[src/rtl/syn_lb_mstr.sv]
// syn_lb_mstr: single-outstanding host-to-local-bus initiator; optional ack timeout via SYN_LB_MSTR_TIMEOUT_EN
module syn_lb_mstr #(
  parameter int P_DATA_W = 32,
  parameter int P_ADDR_W = 8,
  parameter int P_TIMEOUT = 255,
  parameter logic [P_DATA_W-1:0] P_TIMEOUT_DATA = 32'hdeadbeef
) (
  input  logic                clk_ir,
  input  logic                rst_sync_l,
  input  logic                req_valid,
  output logic                req_ready,
  input  logic                req_wr,
  input  logic [P_ADDR_W-1:0] req_addr,
  input  logic [P_DATA_W-1:0] req_wdata,
  output logic                rsp_valid,
  input  logic                rsp_ready,
  output logic [P_DATA_W-1:0] rsp_rdata,
  output logic                rsp_err,
  output logic                lb_wr_en,
  output logic                lb_rd_en,
  output logic [P_ADDR_W-1:0] lb_addr,
  output logic [P_DATA_W-1:0] lb_wr_data,
  input  logic                lb_wr_valid,
  input  logic                lb_rd_valid,
  input  logic [P_DATA_W-1:0] lb_rd_data,
  output logic [7:0]          timeout_cnt
);
  typedef enum logic [1:0] {IDLE, ISSUE, WAIT, RESP} state_t;
  state_t state;
  logic wr_q;
  logic ack;
  assign ack = wr_q ? lb_wr_valid : lb_rd_valid;
  if (P_TIMEOUT < 2 || $bits(P_TIMEOUT_DATA) != P_DATA_W) begin : g_bad_cfg
    $error("syn_lb_mstr: P_TIMEOUT must be at least 2");
  end
`ifdef SYN_LB_MSTR_TIMEOUT_EN
  localparam int CW = $clog2(P_TIMEOUT);
  logic [CW-1:0] wait_cnt;
`else
  assign rsp_err = 1'b0;
  assign timeout_cnt = 8'd0;
`endif
  // Transaction FSM: accept a request, strobe once, wait for the matching ack, hold the response until taken
  always_ff @(posedge clk_ir) begin
    if (!rst_sync_l) begin
      state <= IDLE;
      wr_q <= 1'b0;
      req_ready <= 1'b1;
      rsp_valid <= 1'b0;
      rsp_rdata <= '0;
      lb_wr_en <= 1'b0;
      lb_rd_en <= 1'b0;
      lb_addr <= '0;
      lb_wr_data <= '0;
`ifdef SYN_LB_MSTR_TIMEOUT_EN
      rsp_err <= 1'b0;
      timeout_cnt <= 8'd0;
      wait_cnt <= '0;
`endif
    end else begin
      lb_wr_en <= 1'b0;
      lb_rd_en <= 1'b0;
      case (state)
        IDLE: if (req_valid) begin
          state <= ISSUE;
          req_ready <= 1'b0;
          wr_q <= req_wr;
          lb_addr <= req_addr;
          lb_wr_data <= req_wdata;
          lb_wr_en <= req_wr;
          lb_rd_en <= !req_wr;
        end
        ISSUE: begin
          state <= WAIT;
`ifdef SYN_LB_MSTR_TIMEOUT_EN
          wait_cnt <= '0;
`endif
        end
        WAIT: if (ack) begin
          state <= RESP;
          rsp_valid <= 1'b1;
          rsp_rdata <= wr_q ? '0 : lb_rd_data;
`ifdef SYN_LB_MSTR_TIMEOUT_EN
          rsp_err <= 1'b0;
        end else if (wait_cnt == CW'(P_TIMEOUT - 1)) begin
          state <= RESP;
          rsp_valid <= 1'b1;
          rsp_rdata <= wr_q ? '0 : P_TIMEOUT_DATA;
          rsp_err <= 1'b1;
          timeout_cnt <= timeout_cnt + {7'd0, ~&timeout_cnt};
        end else begin
          wait_cnt <= wait_cnt + CW'(1);
`endif
        end
        RESP: if (rsp_ready) begin
          state <= IDLE;
          rsp_valid <= 1'b0;
          req_ready <= 1'b1;
        end
      endcase
    end
  end
endmodule

[config.mk]
export PLATFORM = ihp-sg13g2
export DESIGN_NAME = syn_lb_mstr
export DESIGN_NICKNAME = d
export VERILOG_FILES = /design/src/rtl/syn_lb_mstr.sv
export SDC_FILE = /design/constraint.sdc
export NUM_CORES = 1
export LEC_CHECK = 0
export CORE_MARGIN = 20
export CORE_UTILIZATION = 35
export DETAILED_ROUTE_END_ITERATION = 7
export DONT_BUFFER_PORTS = 1
export HOLD_SLACK_MARGIN = 0.02
export SYNTH_ARGS = -nofsm -noshare
export SYNTH_HDL_FRONTEND = slang
export SYNTH_SLANG_ARGS = --single-unit
[constraint.sdc]
create_clock -name clk_ir -period 1.6 [get_ports clk_ir]
set_input_delay 0.08 -clock clk_ir [delete_from_list [all_inputs] [get_ports clk_ir]]
set_output_delay 0.08 -clock clk_ir [all_outputs]
set_load 0.02 [all_outputs]
==> results of run 1 <==
cell type report:
type	instances	area [um^2]
Inverter	3	16.3
Multi-Input combinational cell	273	2490
Tie cell	88	639
Timing Repair Buffer	186	2480
Fill cell	1003	8890
Clock inverter	1	5.44
Clock buffer	17	749
Sequential cell	79	3870
metal layers:
layer   routed length [um]  part of all wire (%)  global-route usage, %
Metal3                8010                    40                   11.1
Metal5                   0                     0                      0
Metal4                 766                   3.8                  0.259
Metal2               11200                    56                   21.2
repair_timing:
item | 4_1_cts | 5_1_grt
setup endpoints to repair | 0 | 20
setup buffers | 0 | 5
hold buffers | 103 | 17
endpoints found under the hold margin | 79 | 17
gates resized for setup | 0 | 10
critical path, delay by kind of cell, from the launching register on:
family / cells / cell delay [ns]
buf+inv: 5 / 0.86
simple gates: 2 / 0.20
compound gates: 1 / 0.11
flops: 1 / 0.19
kinds of logic after synthesis:
logic type	Yosys count
DFF	79
buffers and inverters	59
AOI/OAI and AO/OA	119
muxes	1
and+or+nand+nor	153
other	2
path summary, 6_finish.rpt:
path                            slack, ns  cells past startpoint             end
worst max register to register        0.1                      8  lb_wr_data[18]
worst min-delay path                 0.09                      3   lb_wr_data[4]
worst min register to register       0.35                      2        state[0]
worst max-delay path                  0.1                      8  lb_wr_data[18]
where the power goes:
part           switching, mW  internal [mW]  total [mW]
Clock                  0.656           1.50        2.15
Combinational          0.301          0.322       0.622
Sequential             0.130           2.83        2.96
flip-flops by register name, indices dropped and copies added (netlist names):
signal	flops
lb_addr	8
lb_rd_en	1
lb_wr_data	32
lb_wr_en	1
req_ready	1
rsp_rdata	32
rsp_valid	1
state	2
wr_q	1
metrics by stage:
step                total power [mW]  instance area, um^2  worst slack [ns]  util [%]
finish                          5.73                10200            0.0950      53.5
global route                    5.91                10200           -0.0144      53.5
CTS                             5.67                 9820            0.0287      51.3
detailed placement              3.32                 7380             0.370      38.6
global placement                3.31                 7380             0.424      38.6
floorplan                       3.26                 7590             0.659         -
Yosys cell counts, types with 2 or more instances:
master	count
buf_8	3
buf_16	3
o21ai_1	75
nor2b_1	33
inv_1	3
a21oi_1	44
dfrbpq_1	79
nand2b_1	2
buf_1	44
nand3_1	45
nor2_1	4
nand2_1	33
nand4_1	32
buf_2	5
cell usage in the layout, fill, tap and decap left out, types with 4 or more instances in the layout:
cell type and count:
buf_1 53, buf_16 16, nand2_1 33, nand3_1 45
buf_2 11, nor2_1 4, inv_1 4, nor2b_1 32
o21ai_1 75, dfrbpq_1 79, nand4_1 32, dlygate4sd3_1 120
tielo 9, tiehi 79, a21oi_1 44
==> flow_metrics.py, run 1 <==
metrics = {
    "clock_network": {
        "ctsLongestPathBuffers": 2,
        "h-tree-depth": 4,
        "cts_tree": "done",
        "clock-sinks": 79,
        "root_buffer": "buf_8",
        "clk_latency_ns": 0.30,
        "clk_pin_slew_ns": 0.03,
        "cts_made_buffers": 17,
    },
    "timing": {
        "final_hold_viol_count": 0,
        "setup_tns_ns": 0,
        "drv_fanout": 1,
        "clock.fmax_mhz": 664,
        "slew_headroom_pct": 92.5,
        "hold_ws_ns": 0.0937,
        "tightest_slew_ns": 0.188,
        "maxSlewViolCount": 0,
        "min_period_ns": 1.50,
        "skew_ns": 0.00468,
        "period_share_pct": 94.1,
        "setup_violations": 0,
    },
    "grt": {
        "grt_pass1_wl_mm": 28.5,
        "grt_max_degree": 60,
        "track_usage_pct": 7.84,
        "antenna_found_initial": 0,
        "grt_pass1_vias": 3656,
        "overflow": 0,
    },
    "synth": {
        "ys_top_cells_by_area": "dfrbpq_1 56%, o21ai_1 9.8%, nand3_1 5.9%",
        "synth.avg_cell_area_um2": 16.9,
        "synth_comb_area_leader": "simple AND/OR/NAND/NOR gates",
        "synth-main-ff-cell": "dfrbpq_1",
        "yosysTopAreaCellShare_pct": 55.5,
        "synth_xor_area_share_pct": 0,
        "postSynthCellCount": 413,
        "yosys.area.top_type": "dfrbpq_1",
        "synth.distinct_cells": 22,
        "syn_area_um2": 6970,
        "yosys.area_share.simple_pct": 19.9,
        "ys_seq_elements": 79,
        "synth-compound-area-share_pct": 15.5,
        "ys_seq_area_share_pct": 55.5,
        "synthMuxAreaShare_pct": 0.260,
        "ys.warnings.count": 1,
    },
    "detailed_routing": {
        "firstDrtPassIters": 4,
        "postRouteAntennaNets": 0,
        "wl_per_cell_um": 30.8,
        "drc": 0,
        "vias": 3879,
        "drtIter0Drc": 272,
        "post_drt_via_cell_ratio": 6.00,
        "wl_mm": 19.9,
    },
    "cells_and_area": {
        "antennaDiodeCount": 0,
        "final_cells": 647,
        "finalNetCount": 727,
        "syn_to_final_growth_pct": 47.0,
        "layout-drive-gt1-share_pct": 4.95,
    },
    "run": {
        "drv_cap": 0,
    },
    "floorplan": {
        "die_width_um": 181,
        "die_h_um": 181,
        "initial_core_util_pct": 36.4,
        "num_tap_cells": 0,
        "core_area_um2": 19100,
        "ios": 164,
        "die_area_um2": 32800,
        "num_rows": 36,
    },
    "critical_path": {
        "critPathKind": "flop to flop",
        "slowest_stage": "dlygate4sd3_1",
        "crit_path_end_kind": "flop",
        "cp-start-kind": "flop",
        "crit_fanout": 8,
        "path_cells": "buf_2 -> nor2_2 -> buf_2 -> buf_8 -> buf_2 -> nand3_1 -> dlygate4sd3_1 -> a21oi_1",
        "path_common_cell": "buf_2",
        "worstPathRequired_ns": 1.75,
        "cp_data_arrival_time_ns": 1.65,
        "timing.rr.start": "state[0]",
        "startpoint": "state[0]",
        "cp_slowest_stage_delay_ns": 0.43,
    },
    "pwr": {
        "peakVddDrop_mv": 17.7,
        "p_per_area_nw_per_um2": 559,
        "leakage_nw": 647,
    },
    "placement": {
        "dp.cells": 493,
        "dp_hpwl_mm": 12.7,
        "io_buffers": 0,
        "place_congestion": 0.580,
    },
    "outcome": {
        "status": "finished, violations left",
        "violations": "fanout limit",
    },
    "hold_path": {
        "min_from": "rst_sync_l",
        "min_path_type": "input port to flop",
    },
}
Note: power is estimated with default switching activity, not from simulation.
==> inputs of run 2 (changes only) <==
Settings changed: CELL_PAD_IN_SITES_DETAIL_PLACEMENT set to 0, CELL_PAD_IN_SITES_GLOBAL_PLACEMENT set to 1, GPL_ROUTABILITY_DRIVEN set to 1, PLACE_DENSITY_LB_ADDON set to 0.1.
==> flow_metrics.py, run 2 (synthesis gave the netlist of run 1 again) <==
metrics = {
    "cells_and_area": {
        "reg.largest.list": "lb_wr_data: 32 flops, rsp_rdata: 32 flops, lb_addr: 8 flops",
        "syn_to_final_growth_pct": 38.7,
        "antennaDiodeCount": 0,
        "layout_commonest_cell": "dlygate4sd3_1",
        "design_area_um2": 9670,
        "layout-drive-gt1-share_pct": 4.39,
        "finalNetCount": 695,
        "final_cell_mix": "85 x dlygate4sd3_1, 79 x dfrbpq_1, 79 x tiehi",
    },
    "critical_path": {
        "critPathKind": "flop to flop",
        "reg2regPathDepth": 6,
        "startpoint": "wr_q",
        "rrSetupSlack_ns": 0.15,
        "endpoint": "rsp_rdata[31]",
        "cp_data_arrival_time_ns": 1.61,
        "worstPathRequired_ns": 1.76,
        "crit_path_end_kind": "flop",
        "timing.rr.start": "wr_q",
        "cp-start-kind": "flop",
        "regToRegEndpoint": "rsp_rdata[31]",
        "crit_fanout": 8,
    },
    "timing": {
        "setup_violations": 0,
        "drv_fanout": 1,
        "setup_tns_ns": 0,
        "min_period_ns": 1.45,
        "rsz0062_at_grt": "false",
        "clock.fmax_mhz": 692,
        "skew_ns": 0.00991,
        "slew_headroom_pct": 92.2,
        "fin_ws_ns": 0.155,
        "maxSlewViolCount": 0,
        "period_share_pct": 90.3,
        "tightest_slew_ns": 0.196,
        "hold_ws_ns": 0.0684,
        "final_hold_viol_count": 0,
    },
    "detailed_routing": {
        "post_drt_via_cell_ratio": 5.54,
        "vias": 3406,
        "wl_per_cell_um": 28.5,
        "drtIter0Drc": 156,
        "firstDrtPassIters": 4,
        "wl_mm": 17.5,
        "postRouteAntennaNets": 0,
        "drc": 0,
    },
    "pwr": {
        "cell_internal_pwr_mw": 4.56,
        "total_power_mw": 5.61,
        "peakVddDrop_mv": 7.58,
        "seq_power_share_pct": 52.6,
        "leakage_nw": 656,
        "p_per_area_nw_per_um2": 580,
        "swShare_pct": 18.7,
        "p_sw_mw": 1.05,
        "pwr-share-clk_pct": 38.1,
        "comb_power_share_pct": 9.3,
    },
    "placement": {
        "io_buffers": 0,
        "pre_cts_slack_ns": 0.408,
        "post_dp_cell_area_um2": 7380,
        "dp_hpwl_mm": 12.4,
        "place_congestion": 0.568,
    },
    "floorplan": {
        "initial_core_util_pct": 36.4,
        "ios": 164,
        "num_tap_cells": 0,
        "die_area_um2": 32800,
        "die_width_um": 181,
        "die_h_um": 181,
        "num_rows": 36,
        "core_area_um2": 19100,
    },
    "grt": {
        "grt_pass1_vias": 3604,
        "track_usage_pct": 7.03,
        "grt_pass1_wl_mm": 25.7,
        "antenna_found_initial": 0,
        "overflow": 0,
        "grt_max_degree": 68,
    },
    "clock_network": {
        "cts_made_buffers": 17,
        "h-tree-depth": 4,
        "clk_pin_slew_ns": 0.03,
        "ctsLongestPathBuffers": 2,
        "cts_tree": "done",
        "clock-sinks": 79,
        "cts_setup_buffers": 0,
        "clk_latency_ns": 0.30,
        "root_buffer": "buf_8",
    },
    "hold_path": {
        "min_path_type": "input port to flop",
    },
    "run": {
        "drv_cap": 0,
    },
    "outcome": {
        "status": "finished, violations left",
        "violations": "fanout limit",
    },
}
[run 2: worst min-delay path by stage]
stage | start | to | cells past startpoint | slack (ns)
after floorplan | req_wr | lb_rd_en | 1 | 0.14
after global placement | req_wr | lb_rd_en | 1 | 0.14
after detailed placement | req_wr | lb_rd_en | 1 | 0.14
after CTS | req_valid | lb_wr_data[25] | 3 | 0.06
after global routing | req_valid | lb_wr_data[25] | 3 | 0.08
final | req_valid | lb_wr_data[25] | 3 | 0.07
[run 2: metal layers]
metal	wire length, um	part of all wire (%)	track usage [%]
Metal5	0	0	0
Metal4	111	0.63	0
Metal3	8030	46	11.7
Metal2	9400	54	17.0
[run 2: through the flow]
stage	instances	utilization (%)
floorplan	499	-
global placement	493	38.5
detailed placement	493	38.5
CTS	596	49.7
global route	615	50.5
finish	615	50.5
[run 2: critical path: stages, from the launching register on]
cell,delay (ns)
dfrbpq_1,0.18
mux2_1,0.22
buf_2,0.16
buf_1,0.18
nand4_1,0.12
dlygate4sd3_1,0.41
o21ai_1,0.04
[run 2: final cells by class]
type | instances | area, um^2
clock buffers | 17 | 749
inverters | 3 | 16.3
tie cells | 88 | 639
flip-flops and latches | 79 | 3870
fillers | 1112 | 9470
clock inverters | 1 | 5.44
multi-input cells | 273 | 2480
repair buffers | 154 | 1900
[run 2: power groups by stage]
stage               Clock (mW)  Combinational [mW]  Sequential (mW)
floorplan                    0               0.315             2.94
global placement             0               0.341             2.98
detailed placement           0               0.344             2.98
CTS                       2.18               0.500             2.96
global route              2.26               0.581             2.96
finish                    2.14               0.522             2.95
[run 2: timing repair]
| item | 4_1_cts | 5_1_grt |
|---|---|---|
| gates resized for setup | 0 | 5 |
| endpoints found under the hold margin | 79 | 0 |
| endpoints found under the setup margin | 0 | 4 |
| hold buffers | 85 | 0 |
